===== config.mk =====
export PLATFORM = asap7
export DESIGN_NAME = dmem_port_arbiter_flat
export DESIGN_NICKNAME = d
export VERILOG_FILES = /design/src/rtl/dmem_port_if.sv /design/src/rtl/dmem_port_arbiter.sv /design/src/flat_wrapper.sv
export SDC_FILE = /design/constraint.sdc
export NUM_CORES = 1
export LEC_CHECK = 0
export ABC_AREA = 0
export BUFFER_PORTS_ARGS = -buffer_cell BUFx2_ASAP7_75t_R
export CAP_MARGIN = 20
export CORE_MARGIN = 1.2
export CORE_UTILIZATION = 31
export CORNER = BC
export DETAILED_ROUTE_END_ITERATION = 6
export GPL_TIMING_DRIVEN = 0
export PLACE_DENSITY_LB_ADDON = 0.3
export SYNTH_ARGS = -nofsm -noshare
export SYNTH_HDL_FRONTEND = slang
export SYNTH_SLANG_ARGS = --single-unit

===== constraint.sdc =====
# times in ps, capacitances in fF
create_clock -name clk -period 220 [get_ports clk]
set_input_delay 33 -clock clk [delete_from_list [all_inputs] [get_ports clk]]
set_output_delay 33 -clock clk [all_outputs]
set_load 5 [all_outputs]

===== src/rtl/dmem_port_if.sv =====
// Requester, result and memory-port signals of the data-memory arbiter.
// slave = arbiter side, master = requesters plus memory.
interface dmem_port_if #(
    parameter int ADDR_W = 10
);
    logic              r0_req;
    logic              r0_we;
    logic [1:0]        r0_size;
    logic [ADDR_W-1:0] r0_addr;
    logic [63:0]       r0_wdata;
    logic              r0_ready;

    logic              r1_req;
    logic              r1_we;
    logic [1:0]        r1_size;
    logic [ADDR_W-1:0] r1_addr;
    logic [63:0]       r1_wdata;
    logic              r1_ready;

    logic [63:0]       rdata;
    logic              err;
    logic              busy;

    logic              m_en;
    logic              m_we;
    logic [ADDR_W-1:0] m_addr;
    logic [3:0]        m_be;
    logic [31:0]       m_wdata;
    logic [31:0]       m_rdata;

    modport slave (
        input  r0_req, r0_we, r0_size, r0_addr, r0_wdata,
        input  r1_req, r1_we, r1_size, r1_addr, r1_wdata,
        output r0_ready, r1_ready, rdata, err, busy,
        output m_en, m_we, m_addr, m_be, m_wdata,
        input  m_rdata
    );

    modport master (
        output r0_req, r0_we, r0_size, r0_addr, r0_wdata,
        output r1_req, r1_we, r1_size, r1_addr, r1_wdata,
        input  r0_ready, r1_ready, rdata, err, busy,
        input  m_en, m_we, m_addr, m_be, m_wdata,
        output m_rdata
    );
endinterface


===== src/rtl/dmem_port_arbiter.sv =====
// Round-robin two-requester arbiter for the big-endian 32-bit data memory port.
// Splits doubles into two word beats and assembles 64-bit read results.
module dmem_port_arbiter #(
    parameter int ADDR_W = 10
) (
    input  logic       clk,
    input  logic       rst_n,
    dmem_port_if.slave bus
);
    typedef enum logic [2:0] {
        IDLE,
        BEAT0,
        BEAT1,
        RWAIT,
        DONE
    } state_t;

    localparam logic [ADDR_W-1:0] STEP = ADDR_W'(4);

    state_t            state;
    state_t            state_nx;
    logic              last_grant;
    logic              gnt;
    logic              we_q;
    logic              err_q;
    logic [1:0]        size_q;
    logic [ADDR_W-1:0] addr_q;
    logic [63:0]       wdata_q;
    logic [63:0]       rdata_q;

    logic              any_req;
    logic              pick;
    logic              p_we;
    logic [1:0]        p_size;
    logic [ADDR_W-1:0] p_addr;
    logic [63:0]       p_wdata;
    logic              p_bad;
    logic              is_byte;
    logic              is_dbl;
    logic [ADDR_W-1:0] word_addr;

    logic              m_en;
    logic              m_we;
    logic [ADDR_W-1:0] m_addr;
    logic [3:0]        m_be;
    logic [31:0]       m_wdata;

    assign any_req   = bus.r0_req | bus.r1_req;
    assign is_byte   = (size_q == 2'b00);
    assign is_dbl    = (size_q == 2'b10);
    assign word_addr = {addr_q[ADDR_W-1:2], 2'b00};

    // Both requesting: the one not served last time wins.
    always_comb begin
        pick = bus.r1_req;
        if (bus.r0_req && bus.r1_req) begin
            pick = ~last_grant;
        end
        p_we    = pick ? bus.r1_we    : bus.r0_we;
        p_size  = pick ? bus.r1_size  : bus.r0_size;
        p_addr  = pick ? bus.r1_addr  : bus.r0_addr;
        p_wdata = pick ? bus.r1_wdata : bus.r0_wdata;
        p_bad   = (p_size == 2'b11) || (p_addr[1:0] != 2'b00);
    end

    always_ff @(posedge clk or negedge rst_n) begin
        if (!rst_n) begin
            state      <= IDLE;
            last_grant <= 1'b1;
            gnt        <= 1'b0;
            we_q       <= 1'b0;
            err_q      <= 1'b0;
            size_q     <= 2'b00;
            addr_q     <= '0;
            wdata_q    <= '0;
            rdata_q    <= '0;
        end else begin
            state <= state_nx;
            case (state)
                IDLE: begin
                    if (any_req) begin
                        gnt        <= pick;
                        last_grant <= pick;
                        we_q       <= p_we;
                        size_q     <= p_size;
                        addr_q     <= p_addr;
                        wdata_q    <= p_wdata;
                        err_q      <= p_bad;
                        if (p_bad) begin
                            rdata_q <= '0;
                        end
                    end
                end
                BEAT1: begin
                    if (!we_q) begin
                        rdata_q[31:0] <= bus.m_rdata;
                    end
                end
                RWAIT: begin
                    unique case (1'b1)
                        is_byte: rdata_q <= {56'b0, bus.m_rdata[7:0]};
                        is_dbl:  rdata_q[63:32] <= bus.m_rdata;
                        default: rdata_q <= {32'b0, bus.m_rdata};
                    endcase
                end
                default: ;
            endcase
        end
    end

    always_comb begin
        state_nx = state;
        m_en     = 1'b0;
        m_we     = 1'b0;
        m_addr   = '0;
        m_be     = 4'b0000;
        m_wdata  = '0;
        case (state)
            IDLE: begin
                if (any_req) begin
                    state_nx = p_bad ? DONE : BEAT0;
                end
            end
            BEAT0: begin
                m_en   = 1'b1;
                m_we   = we_q;
                m_addr = word_addr;
                if (is_byte) begin
                    m_be    = 4'b0001;
                    m_wdata = {24'b0, wdata_q[7:0]};
                end else begin
                    m_be    = 4'b1111;
                    m_wdata = wdata_q[31:0];
                end
                if (is_dbl) begin
                    state_nx = BEAT1;
                end else begin
                    state_nx = we_q ? DONE : RWAIT;
                end
            end
            BEAT1: begin
                m_en     = 1'b1;
                m_we     = we_q;
                m_addr   = word_addr + STEP;
                m_be     = 4'b1111;
                m_wdata  = wdata_q[63:32];
                state_nx = we_q ? DONE : RWAIT;
            end
            RWAIT:   state_nx = DONE;
            DONE:    state_nx = IDLE;
            default: state_nx = IDLE;
        endcase
    end

    assign bus.m_en     = m_en;
    assign bus.m_we     = m_we;
    assign bus.m_addr   = m_addr;
    assign bus.m_be     = m_be;
    assign bus.m_wdata  = m_wdata;
    assign bus.r0_ready = (state == DONE) && !gnt;
    assign bus.r1_ready = (state == DONE) && gnt;
    assign bus.err      = (state == DONE) && err_q;
    assign bus.busy     = (state != IDLE);
    assign bus.rdata    = rdata_q;
endmodule


===== src/flat_wrapper.sv =====
// flat-port wrapper written by rule: the top's interface ports become plain ports
module dmem_port_arbiter_flat 
#(
    parameter int ADDR_W = 10
)
  (clk, rst_n, bus_r0_req, bus_r0_we, bus_r0_size, bus_r0_addr, bus_r0_wdata, bus_r1_req, bus_r1_we, bus_r1_size, bus_r1_addr, bus_r1_wdata, bus_r0_ready, bus_r1_ready, bus_rdata, bus_err, bus_busy, bus_m_en, bus_m_we, bus_m_addr, bus_m_be, bus_m_wdata, bus_m_rdata);
  dmem_port_if #(.ADDR_W(ADDR_W)) bus_i ();
  input  logic clk;
  input  logic rst_n;
  input wire logic [$bits(bus_i.r0_req)-1:0] bus_r0_req;
  input wire logic [$bits(bus_i.r0_we)-1:0] bus_r0_we;
  input wire logic [$bits(bus_i.r0_size)-1:0] bus_r0_size;
  input wire logic [$bits(bus_i.r0_addr)-1:0] bus_r0_addr;
  input wire logic [$bits(bus_i.r0_wdata)-1:0] bus_r0_wdata;
  input wire logic [$bits(bus_i.r1_req)-1:0] bus_r1_req;
  input wire logic [$bits(bus_i.r1_we)-1:0] bus_r1_we;
  input wire logic [$bits(bus_i.r1_size)-1:0] bus_r1_size;
  input wire logic [$bits(bus_i.r1_addr)-1:0] bus_r1_addr;
  input wire logic [$bits(bus_i.r1_wdata)-1:0] bus_r1_wdata;
  output wire logic [$bits(bus_i.r0_ready)-1:0] bus_r0_ready;
  output wire logic [$bits(bus_i.r1_ready)-1:0] bus_r1_ready;
  output wire logic [$bits(bus_i.rdata)-1:0] bus_rdata;
  output wire logic [$bits(bus_i.err)-1:0] bus_err;
  output wire logic [$bits(bus_i.busy)-1:0] bus_busy;
  output wire logic [$bits(bus_i.m_en)-1:0] bus_m_en;
  output wire logic [$bits(bus_i.m_we)-1:0] bus_m_we;
  output wire logic [$bits(bus_i.m_addr)-1:0] bus_m_addr;
  output wire logic [$bits(bus_i.m_be)-1:0] bus_m_be;
  output wire logic [$bits(bus_i.m_wdata)-1:0] bus_m_wdata;
  input wire logic [$bits(bus_i.m_rdata)-1:0] bus_m_rdata;
  assign bus_i.r0_req = bus_r0_req;
  assign bus_i.r0_we = bus_r0_we;
  assign bus_i.r0_size = bus_r0_size;
  assign bus_i.r0_addr = bus_r0_addr;
  assign bus_i.r0_wdata = bus_r0_wdata;
  assign bus_i.r1_req = bus_r1_req;
  assign bus_i.r1_we = bus_r1_we;
  assign bus_i.r1_size = bus_r1_size;
  assign bus_i.r1_addr = bus_r1_addr;
  assign bus_i.r1_wdata = bus_r1_wdata;
  assign bus_r0_ready = bus_i.r0_ready;
  assign bus_r1_ready = bus_i.r1_ready;
  assign bus_rdata = bus_i.rdata;
  assign bus_err = bus_i.err;
  assign bus_busy = bus_i.busy;
  assign bus_m_en = bus_i.m_en;
  assign bus_m_we = bus_i.m_we;
  assign bus_m_addr = bus_i.m_addr;
  assign bus_m_be = bus_i.m_be;
  assign bus_m_wdata = bus_i.m_wdata;
  assign bus_i.m_rdata = bus_m_rdata;
  dmem_port_arbiter #(.ADDR_W(ADDR_W)) u_core (.clk(clk), .rst_n(rst_n), .bus(bus_i));
endmodule

==> impl_metrics.toml, run 1 <==
[placed_design]
post_dp_cell_area_sq_um = 145.9
dp_hpwl_mm = 2.654
io_buffer_count = 303
pre_cts_ws_ps = -36.52
place.gp.congestion = 0.5661
place_inst = 1374

[cts]
clock_latency_ps = 64
cts.sinks = 145
htree_levels = 4
cts_buffer_depth = 2
clkSlewWorstSetupHoldPaths_ps = 12
cts_tree = "done"
numCtsBuffers = 17
cts_root_buf = "BUFx4"

[detailed_routing]
detail_route.wl_per_cell_um = 2.260
first_pass_iters = 4
wirelength_mm = 3.824
drt-vias-per-instance = 6.469
drc = 0
detail_route.iter0.violations = 225
vias = 10950
ant_nets = 0

[die]
dieWidth_um = 21.45
initial_core_util_pct = 31.86
coreArea_sq_um = 353.1
ios = 306
rows = 69
die_h_um = 21.45
die_area_sq_um = 460.1

[sta]
grt_setup_unrepaired = "yes"
slew_headroom_pct = 65.02
hold_viol = 0
fin_skew_ps = 4.957
fmaxAchievable_mhz = 3618
final.min_clock_period_ps = 276.4
worst_slew_pin_slew_ps = 111.9
setup_slack_ps = -56.38
finalSetupTns_ps = -3153
fin_crit_sh_pct = 125.6
setup_viol = 171
finalMaxSlewViolations = 0

[yosys]
ys.flop_type = "DFFASRHQNx1"
syn_inst = 786
ys_warn_count = 1
yosysTopAreaCellShare_pct = 48.86
synth_common_cells = "INVx1, DFFASRHQNx1, NAND2x1, AOI21x1, OA211x2"
yosysMostFrequentCell = "INVx1"
seq_area_frac_synth_pct = 48.86
synth_area_sq_um = 112.5
yosys_register_bits = 145
yosys-top-cells-area = "DFFASRHQNx1, AOI21x1, OA211x2"
yosysTopAreaCell = "DFFASRHQNx1"
ys_types = 30
avgSynthCellArea_sq_um = 0.1431
async_flop_share_pct = 100.0

[worst_setup_path]
critPathLaunchType = "register"
cp.required_ps = 187
rr_endpoint = "u_core.size_q[0]$_DFFE_PN0P_"
critPathCaptureType = "primary output"
cp_data_arrival_time_ps = 243
cp-startpoint = "u_core.state[1]$_DFFE_PN0P_"
criticalPathCategory = "reg -> out"
reg2reg_from = "u_core.state[1]$_DFFE_PN0P_"
crit_end = "bus_m_be[3]"
cp_max_fo = 5
r2r_cells = 11
reg2reg_slack_ps = -21

[pwr]
max-vdd-ir-drop_uv = 9411
p_leak_nw = 102.4
p_per_area_nw_per_um2 = 31160
total_power_mw = 5.621

[grt]
grt_pass1_vias = 10110
overflow = 0
grt_max_degree = 50
grt_first_pass_wirelength_mm = 5.590
grt.total_usage_pct = 9.702

[final_layout]
antennaDiodeCount = 0
finalNonFillerCells = 1692
drive_gt1_share_pct = 51.35
fillers = 1704
area_growth_pct = 60.37
num-nets-final = 1731
finish.instance_area_sq_um = 180.4

[worst_hold_path]
hp-class = "in -> reg"

[status]
violations = "setup timing"
status = "finished, violations left"

[flow_run]
cap_violations = 0
-- state kept, by name, summed over array words and instances (netlist names) --
name,cells
u_core.bus.rdata,64
u_core.wdata_q,64
u_core.addr_q,8
u_core.state,3
u_core.size_q,2
u_core.err_q,1
u_core.gnt,1
u_core.last_grant,1
u_core.we_q,1
-- worst min-delay path by stage --
stage                              from                               end  slack (ps)  depth (start not counted)
3_5_place_dp   u_core.err_q$_DFFE_PN0P_          u_core.err_q$_DFFE_PN0P_          40                          1
6_report                 bus_r0_size[0]      u_core.size_q[0]$_DFFE_PN0P_           4                          4
3_3_place_gp   u_core.err_q$_DFFE_PN0P_          u_core.err_q$_DFFE_PN0P_          40                          1
5_1_grt                 bus_m_rdata[18]  u_core.bus.rdata[18]$_DFFE_PN0P_        0.06                          4
2_1_floorplan                     rst_n     u_core.last_grant$_DFFE_PN1P_           7                          0
4_1_cts                  bus_r0_size[1]      u_core.size_q[1]$_DFFE_PN0P_         0.3                          4
-- timing repair --
item                       CTS  global route
setup buffers               25            27
hold buffers               218             3
gates cloned                 4            14
pin swaps                   13            32
hold endpoints to repair   187             3
resized for setup          135            93
setup endpoints to repair   67           179
-- cells in the final DEF (no fill, tap or decap), types with 3 or more instances in the layout --
cell,Yosys,layout
AO21x1,38,38
BUFx2,48,503
BUFx12f,0,16
BUFx6f,3,52
AND2x4,1,3
OR2x2,5,5
NAND2x1,80,77
AND3x1,30,27
BUFx4f,0,6
AOI21x1,77,77
DFFASRHQNx1,145,145
BUFx10,0,16
AOI211x1,3,3
INVx3,0,3
BUFx3,16,80
OAI21x1,5,5
OA21x2,6,6
NOR2x1,7,7
AND2x2,5,3
OR3x1,5,4
AO32x1,41,41
OAI22x1,33,33
INVx5,0,6
INVx1,149,147
TIEHIx1,1,145
NAND2x2,0,3
OA211x2,77,77
-- logic make-up after synthesis --
kind of cell	Yosys count	share of synthesized area, %
other	2	0.07776
and+or+nand+nor	139	11.17
buffers and inverters	218	10.64
DFF	145	48.86
AOI/OAI and AO/OA	282	29.25
-- cell type report --
type	instances	area [sq um]	share of cell area, %
repair buffers	592	47.98	26.60
tie cells	147	6.430	3.564
plain buffers	65	8.661	4.800
clock inverters	9	1.035	0.5738
clock buffers	23	4.330	2.400
inverters	151	6.780	3.758
well taps	138	4.024	2.230
flip-flops and latches	145	54.97	30.47
multi-input cells	422	46.20	25.61
-- report_power, final --
part           switching, mW  internal, mW  total, mW  leakage, nW
Combinational           1.48          1.53       3.02         81.6
Clock                  0.429         0.570      0.999         4.69
Sequential             0.306          1.30       1.61         16.2
-- critical path: stages (launching register included) --
cell,delay [ps]
DFFASRHQNx1,43
BUFx6f,17
INVx5,4
OR3x2,23
AO21x1,18
BUFx6f,16
BUFx12f,15
NAND2x2,11
BUFx6f,14
BUFx6f,13
-- per-layer routing --
layer | wire length, um | global-route usage [%] | vias to the layer above
M4 | 522 | 4.804 | 148
M2 | 1345 | 21.14 | 5878
M6 | 0 | 0 | 0
M3 | 1797 | 18.80 | 879
M1 | - | - | 4041
M7 | 0 | 0 | -
M5 | 159 | 2.934 | 0
-- stage by stage --
step	utilization (%)	hold slack, ps
2_1_floorplan	-	7.208
5_1_grt	51.09	0.06126
3_5_place_dp	41.32	39.77
3_3_place_gp	41.14	39.68
4_1_cts	49.15	0.2703
6_report	51.09	3.885
(Power assumes the default switching activity.)
==> inputs of run 2 (changes only) <==
Settings changed: CORE_UTILIZATION 31 to 47, PLACE_DENSITY set to 0.87, PLACE_DENSITY_LB_ADDON 0.3 to unset.
==> run 2 against run 1 <==
Effect of this change:
- the run still ends with setup timing unresolved
- clock power shrank 3.1%
- count of clock-buffer cells in the layout shrank 3
- sequential power about the same
- critical path type unchanged
==> impl_metrics.toml, run 2 (synthesis gave the netlist of run 1 again) <==
[final_layout]
layout_commonest_cell = "BUFx2"
antennaDiodeCount = 0
area_growth_pct = 60.43
num-nets-final = 1732
drive_gt1_share_pct = 51.64
finish.utilization_pct = 77.56
finish.instance_area_sq_um = 180.5
final_cell_mix = "BUFx2, INVx1, DFFASRHQNx1, TIEHIx1, BUFx3"

[status]
status = "finished, violations left"
violations = "setup timing"

[pwr]
clkPwrFrac_pct = 16.9
pwr-share-seq_pct = 28.2
combPwrFrac_pct = 54.9
intPower_mw = 3.420
max-vdd-ir-drop_uv = 11520
switching_share_pct = 40.35
p_leak_nw = 102.8
p_sw_mw = 2.314
p_per_area_nw_per_um2 = 31770

[detailed_routing]
ant_nets = 0
wirelength_mm = 4.103
drt-vias-per-instance = 7.056
detail_route.iter0.violations = 196
vias = 11760
wl_m2_mm = 1.157
wl_m4_um = 656
first_pass_iters = 4
detail_route.wl_per_cell_um = 2.461
wl_m3_mm = 2.098
drc = 0

[cts]
cts_tree = "done"
clock_latency_ps = 64
cts_buffer_depth = 2
numCtsBuffers = 17
clkSlewWorstSetupHoldPaths_ps = 13
cts.sinks = 145
htree_levels = 4
cts_root_buf = "BUFx4"

[worst_setup_path]
critPathMaxStageDelay_ps = 47
cp_data_arrival_time_ps = 248
cp-startpoint = "u_core.state[2]$_DFFE_PN0P_"
path_cells = "INVx2, OR3x2, AO21x1, BUFx6f, BUFx12f, NAND2x2, BUFx6f, BUFx6f"
reg2reg_from = "u_core.state[2]$_DFFE_PN0P_"
cpMaxStageDelayCell = "DFFASRHQNx1"
cp.required_ps = 187
critPathCaptureType = "primary output"
cp_max_fo = 6
criticalPathCategory = "reg -> out"
critPathLaunchType = "register"
cp_common_cell = "BUFx6f"

[placed_design]
io_buffer_count = 303
post_dp_cell_area_sq_um = 145.2
place.gp.congestion = 0.5489
pre_cts_ws_ps = -32.97
dp_hpwl_mm = 2.494

[worst_hold_path]
min_from = "bus_r0_wdata[32]"
hp-class = "in -> reg"

[sta]
fmaxAchievable_mhz = 3561
setup_viol = 170
finalSetupTns_ps = -3639
slew_headroom_pct = 56.78
final.min_clock_period_ps = 280.8
fin_skew_ps = 5.188
finalMaxSlewViolations = 0
hold_viol = 0
fin_crit_sh_pct = 127.6
worst_slew_pin_slew_ps = 138.3
fin_hold_ws_ps = 1.214
setup_slack_ps = -60.81
grt_setup_unrepaired = "yes"

[die]
initial_core_util_pct = 48.35
die_area_sq_um = 319.4
rows = 56
die_h_um = 17.87
ios = 306
dieWidth_um = 17.87
coreArea_sq_um = 232.7

[grt]
grt_max_degree = 54
grt_pass1_vias = 10670
grt.total_usage_pct = 14.14
grt_first_pass_wirelength_mm = 5.739
overflow = 0

[flow_run]
cap_violations = 0
-- run 2: changes by cell type in the layout (fill, tap and decap cells not counted), sizes merged --
cell     delta
BUF         -2
CKINVDC     +2
INV         +1
-- run 2: cell type report --
cell class / instances / area (sq um)
sequential: 145 / 54.97
fill: 854 / 52.21
timing repair buffer: 593 / 48.23
multi-input combinational: 422 / 46.39
buffer: 65 / 8.821
inverter: 151 / 6.780
tie: 147 / 6.430
clock buffer: 20 / 3.791
tap: 112 / 3.266
clock inverter: 12 / 1.808
-- run 2: worst paths after layout --
path	to	slack [ps]	cells after the start
hold reg to reg	u_core.err_q$_DFFE_PN0P_	40	1
hold / removal	u_core.wdata_q[32]$_DFFE_PN0P_	1	4
setup reg to reg	u_core.wdata_q[41]$_DFFE_PN0P_	-23	10
max in group asynchronous	u_core.last_grant$_DFFE_PN1P_	124	4
min in group asynchronous	u_core.bus.rdata[3]$_DFFE_PN0P_	6	3
setup / recovery	bus_m_be[3]	-61	8
-- run 2: through the flow --
step / cells / power [mW]
floorplan: 931 / 3.273
global placement: 1346 / 3.732
detailed placement: 1348 / 3.768
CTS: 1620 / 5.052
global route: 1667 / 5.862
finish: 1667 / 5.734
-- run 2: per-layer routing --
layer | global-route usage, % | vias to the layer above
M1 | - | 4043
M3 | 29.83 | 1337
M5 | 4.182 | 2
M4 | 6.261 | 186
M6 | 0 | 0
M2 | 28.92 | 6194
M7 | 0 | -
-- run 2: power groups by stage --
stage / Sequential, mW / Clock, mW / Combinational [mW]
after floorplan: 1.60 / 0 / 1.67
after global placement: 1.64 / 0 / 2.09
after detailed placement: 1.64 / 0 / 2.13
after CTS: 1.61 / 0.961 / 2.48
after global routing: 1.63 / 1.00 / 3.23
final: 1.62 / 0.968 / 3.15
-- run 2: worst max-delay path, delay by kind of cell, from the launching register on --
kind / cells / cell delay (ps)
buffers and inverters: 5 / 73
AND/OR/NAND/NOR: 2 / 40
flip-flops: 1 / 47
AO/OA/AOI/OAI: 1 / 18
-- run 2: what timing repair did --
action,CTS,global route
hold buffers,210,6
resized for setup,116,116
hold endpoints to repair,187,6
setup buffers,25,30
endpoints found under the setup margin,52,175
pin swaps,10,54
cloned,5,16
==> inputs of run 3 (changes only) <==
--- a/constraint.sdc
+++ b/constraint.sdc
@@ -4,2 +4,2 @@
 set_output_delay 33 -clock clk [all_outputs]
-set_load 5 [all_outputs]
+set_load 0.5 [all_outputs]
==> run 3 against run 2 <==
Effect of this change:
- the run still ends with setup timing unresolved
- critical endpoint is now bus_m_wdata[28]
- die area unchanged
- power fell by 4.9%
- design area shrank 0.17%
- clock power up 6%
- clock skew fell by 1.6 ps
- non-clock buffer count fell by 3
- critical path type unchanged
- count of clock-buffer cells in the layout is the same
- sequential share of layout area is 0.052 points higher
- sequential power about the same
==> impl_metrics.toml, run 3 (synthesis gave the netlist of run 1 again) <==
[worst_setup_path]
cp_max_fo = 6
cp_common_cell = "BUFx6f"
reg2reg_slack_ps = -26
rr_endpoint = "u_core.wdata_q[57]$_DFFE_PN0P_"
criticalPathCategory = "reg -> out"
cp_top_family = "buffers and inverters"
r2r_cells = 12
reg2reg_from = "u_core.state[1]$_DFFE_PN0P_"
critPathLaunchType = "register"
cp_data_arrival_time_ps = 243
cp.required_ps = 187
critPathMaxStageDelay_ps = 42
cpMaxStageDelayCell = "DFFASRHQNx1"
critPathCaptureType = "primary output"
path_cells = "BUFx6f, INVx5, OR3x2, AO21x1, BUFx6f, BUFx12f, BUFx4f, OAI22x1, BUFx3"
cp-startpoint = "u_core.state[1]$_DFFE_PN0P_"
path_buf_inv = 6

[final_layout]
fillers = 875
finish.utilization_pct = 77.43
final_cell_mix = "BUFx2, INVx1, DFFASRHQNx1, TIEHIx1"
layout_commonest_cell = "BUFx2"
drive_gt1_share_pct = 51.29
multi_input_area_sq_um = 46.12
ff_latch_area_sq_um = 54.97
antennaDiodeCount = 0
num-nets-final = 1729
area_growth_pct = 60.16

[grt]
grt_max_degree = 55
overflow = 0
grt_pass1_vias = 10710
grt.total_usage_pct = 13.90
grt_first_pass_wirelength_mm = 5.693

[status]
status = "finished, violations left"
violations = "setup timing"

[sta]
hold_viol = 0
fmaxAchievable_mhz = 3617
slew_headroom_pct = 54.55
fin_crit_sh_pct = 125.7
setup_viol = 189
grt_setup_unrepaired = "yes"
finalMaxSlewViolations = 0
fin_skew_ps = 3.560
fin_hold_ws_ps = 2.036
worst_slew_pin_slew_ps = 145.4
final.min_clock_period_ps = 276.5
setup_slack_ps = -56.47

[detailed_routing]
drt-vias-per-instance = 7.021
ant_nets = 0
first_pass_iters = 4
drc = 0
vias = 11680
detail_route.iter0.violations = 261
wirelength_mm = 4.017
detail_route.wl_per_cell_um = 2.414

[die]
die_h_um = 17.87
rows = 56
dieWidth_um = 17.87
coreArea_sq_um = 232.7
initial_core_util_pct = 48.35
die_area_sq_um = 319.4
ios = 306

[pwr]
combPwrFrac_pct = 51.5
p_sw_mw = 2.080
p_leak_nw = 102.9
p_per_area_nw_per_um2 = 30260
pwr-share-seq_pct = 29.6
switching_share_pct = 38.14
intPower_mw = 3.373
max-vdd-ir-drop_uv = 11920
clkPwrFrac_pct = 18.9

[flow_run]
cap_violations = 0

[worst_hold_path]
min_from = "bus_m_rdata[28]"
hold_depth = 4
hp-class = "in -> reg"
hold_path_end = "u_core.bus.rdata[28]$_DFFE_PN0P_"

[placed_design]
place.gp.congestion = 0.5623
io_buffer_count = 303
pre_cts_ws_ps = -29.56
dp_hpwl_mm = 2.469

[cts]
clkSlewWorstSetupHoldPaths_ps = 16
htree_levels = 4
cts_root_buf = "BUFx4"
numCtsBuffers = 17
cts.sinks = 145
clock_latency_ps = 62
cts_buffer_depth = 2
cts_tree = "done"
==> run 3: layout make-up <==
cell class	count	area share, %
inverter	151	3.730
buffer	65	4.750
tap	112	1.813
clock inverter	12	1.319
clock buffer	20	2.225
timing repair buffer	590	26.49
multi-input combinational	422	25.59
sequential	145	30.51
tie	147	3.569
==> run 3: routing by layer <==
| metal | GRT usage [%] | wire (um) | part of all wire (%) | vias to the layer above |
|---|---|---|---|---|
| M7 | 0 | 0 | 0 | - |
| M5 | 4.685 | 188 | 4.7 | 0 |
| M1 | - | - | - | 4037 |
| M2 | 29.18 | 1154 | 29 | 6158 |
| M3 | 28.39 | 2001 | 50 | 1307 |
| M4 | 6.079 | 673 | 17 | 181 |
| M6 | 0 | 0 | 0 | 0 |
==> run 3: power by group through the flow <==
stage                     Combinational, mW  Sequential, mW  Clock [mW]
final                                  2.81            1.62        1.03
after global placement                 1.86            1.64           0
after floorplan                        1.44            1.60           0
after global routing                   2.89            1.63        1.06
after detailed placement               1.90            1.64           0
after CTS                              2.25            1.61        1.03
==> run 3: per-stage QoR <==
step / instance area (sq um) / TNS [ps] / std cells / power [mW]
detailed placement: 145.0 / -505.9 / 1348 / 3.537
CTS: 173.5 / -2668 / 1631 / 4.887
global placement: 144.3 / -563.2 / 1346 / 3.503
global route: 180.2 / -5688 / 1664 / 5.582
floorplan: 118.9 / 0 / 931 / 3.045
finish: 180.2 / -4742 / 1664 / 5.453
==> run 3: worst max path at each step <==
stage	slack, ps	cells past startpoint	to
global placement	-67	1	u_core.last_grant$_DFFE_PN1P_
global route	-63	9	bus_m_wdata[28]
floorplan	2	7	bus_m_be[2]
finish	-56	9	bus_m_wdata[28]
detailed placement	-30	7	bus_m_be[2]
CTS	-53	9	bus_m_wdata[25]
==> run 3: repair_timing <==
item	in CTS	in global routing
hold buffers	218	0
setup endpoints to repair	49	186
setup buffers	28	19
cloned	5	16
endpoints found under the hold margin	182	0
gates resized for setup	106	96
pin swaps	10	11
==> run 3: tightest hold or removal path: cells and delay by family <==
| family | cells | cell delay [ps] |
|---|---|---|
| compound gates | 1 | 12 |
| buf+inv | 2 | 23 |
| simple gates | 1 | 10 |
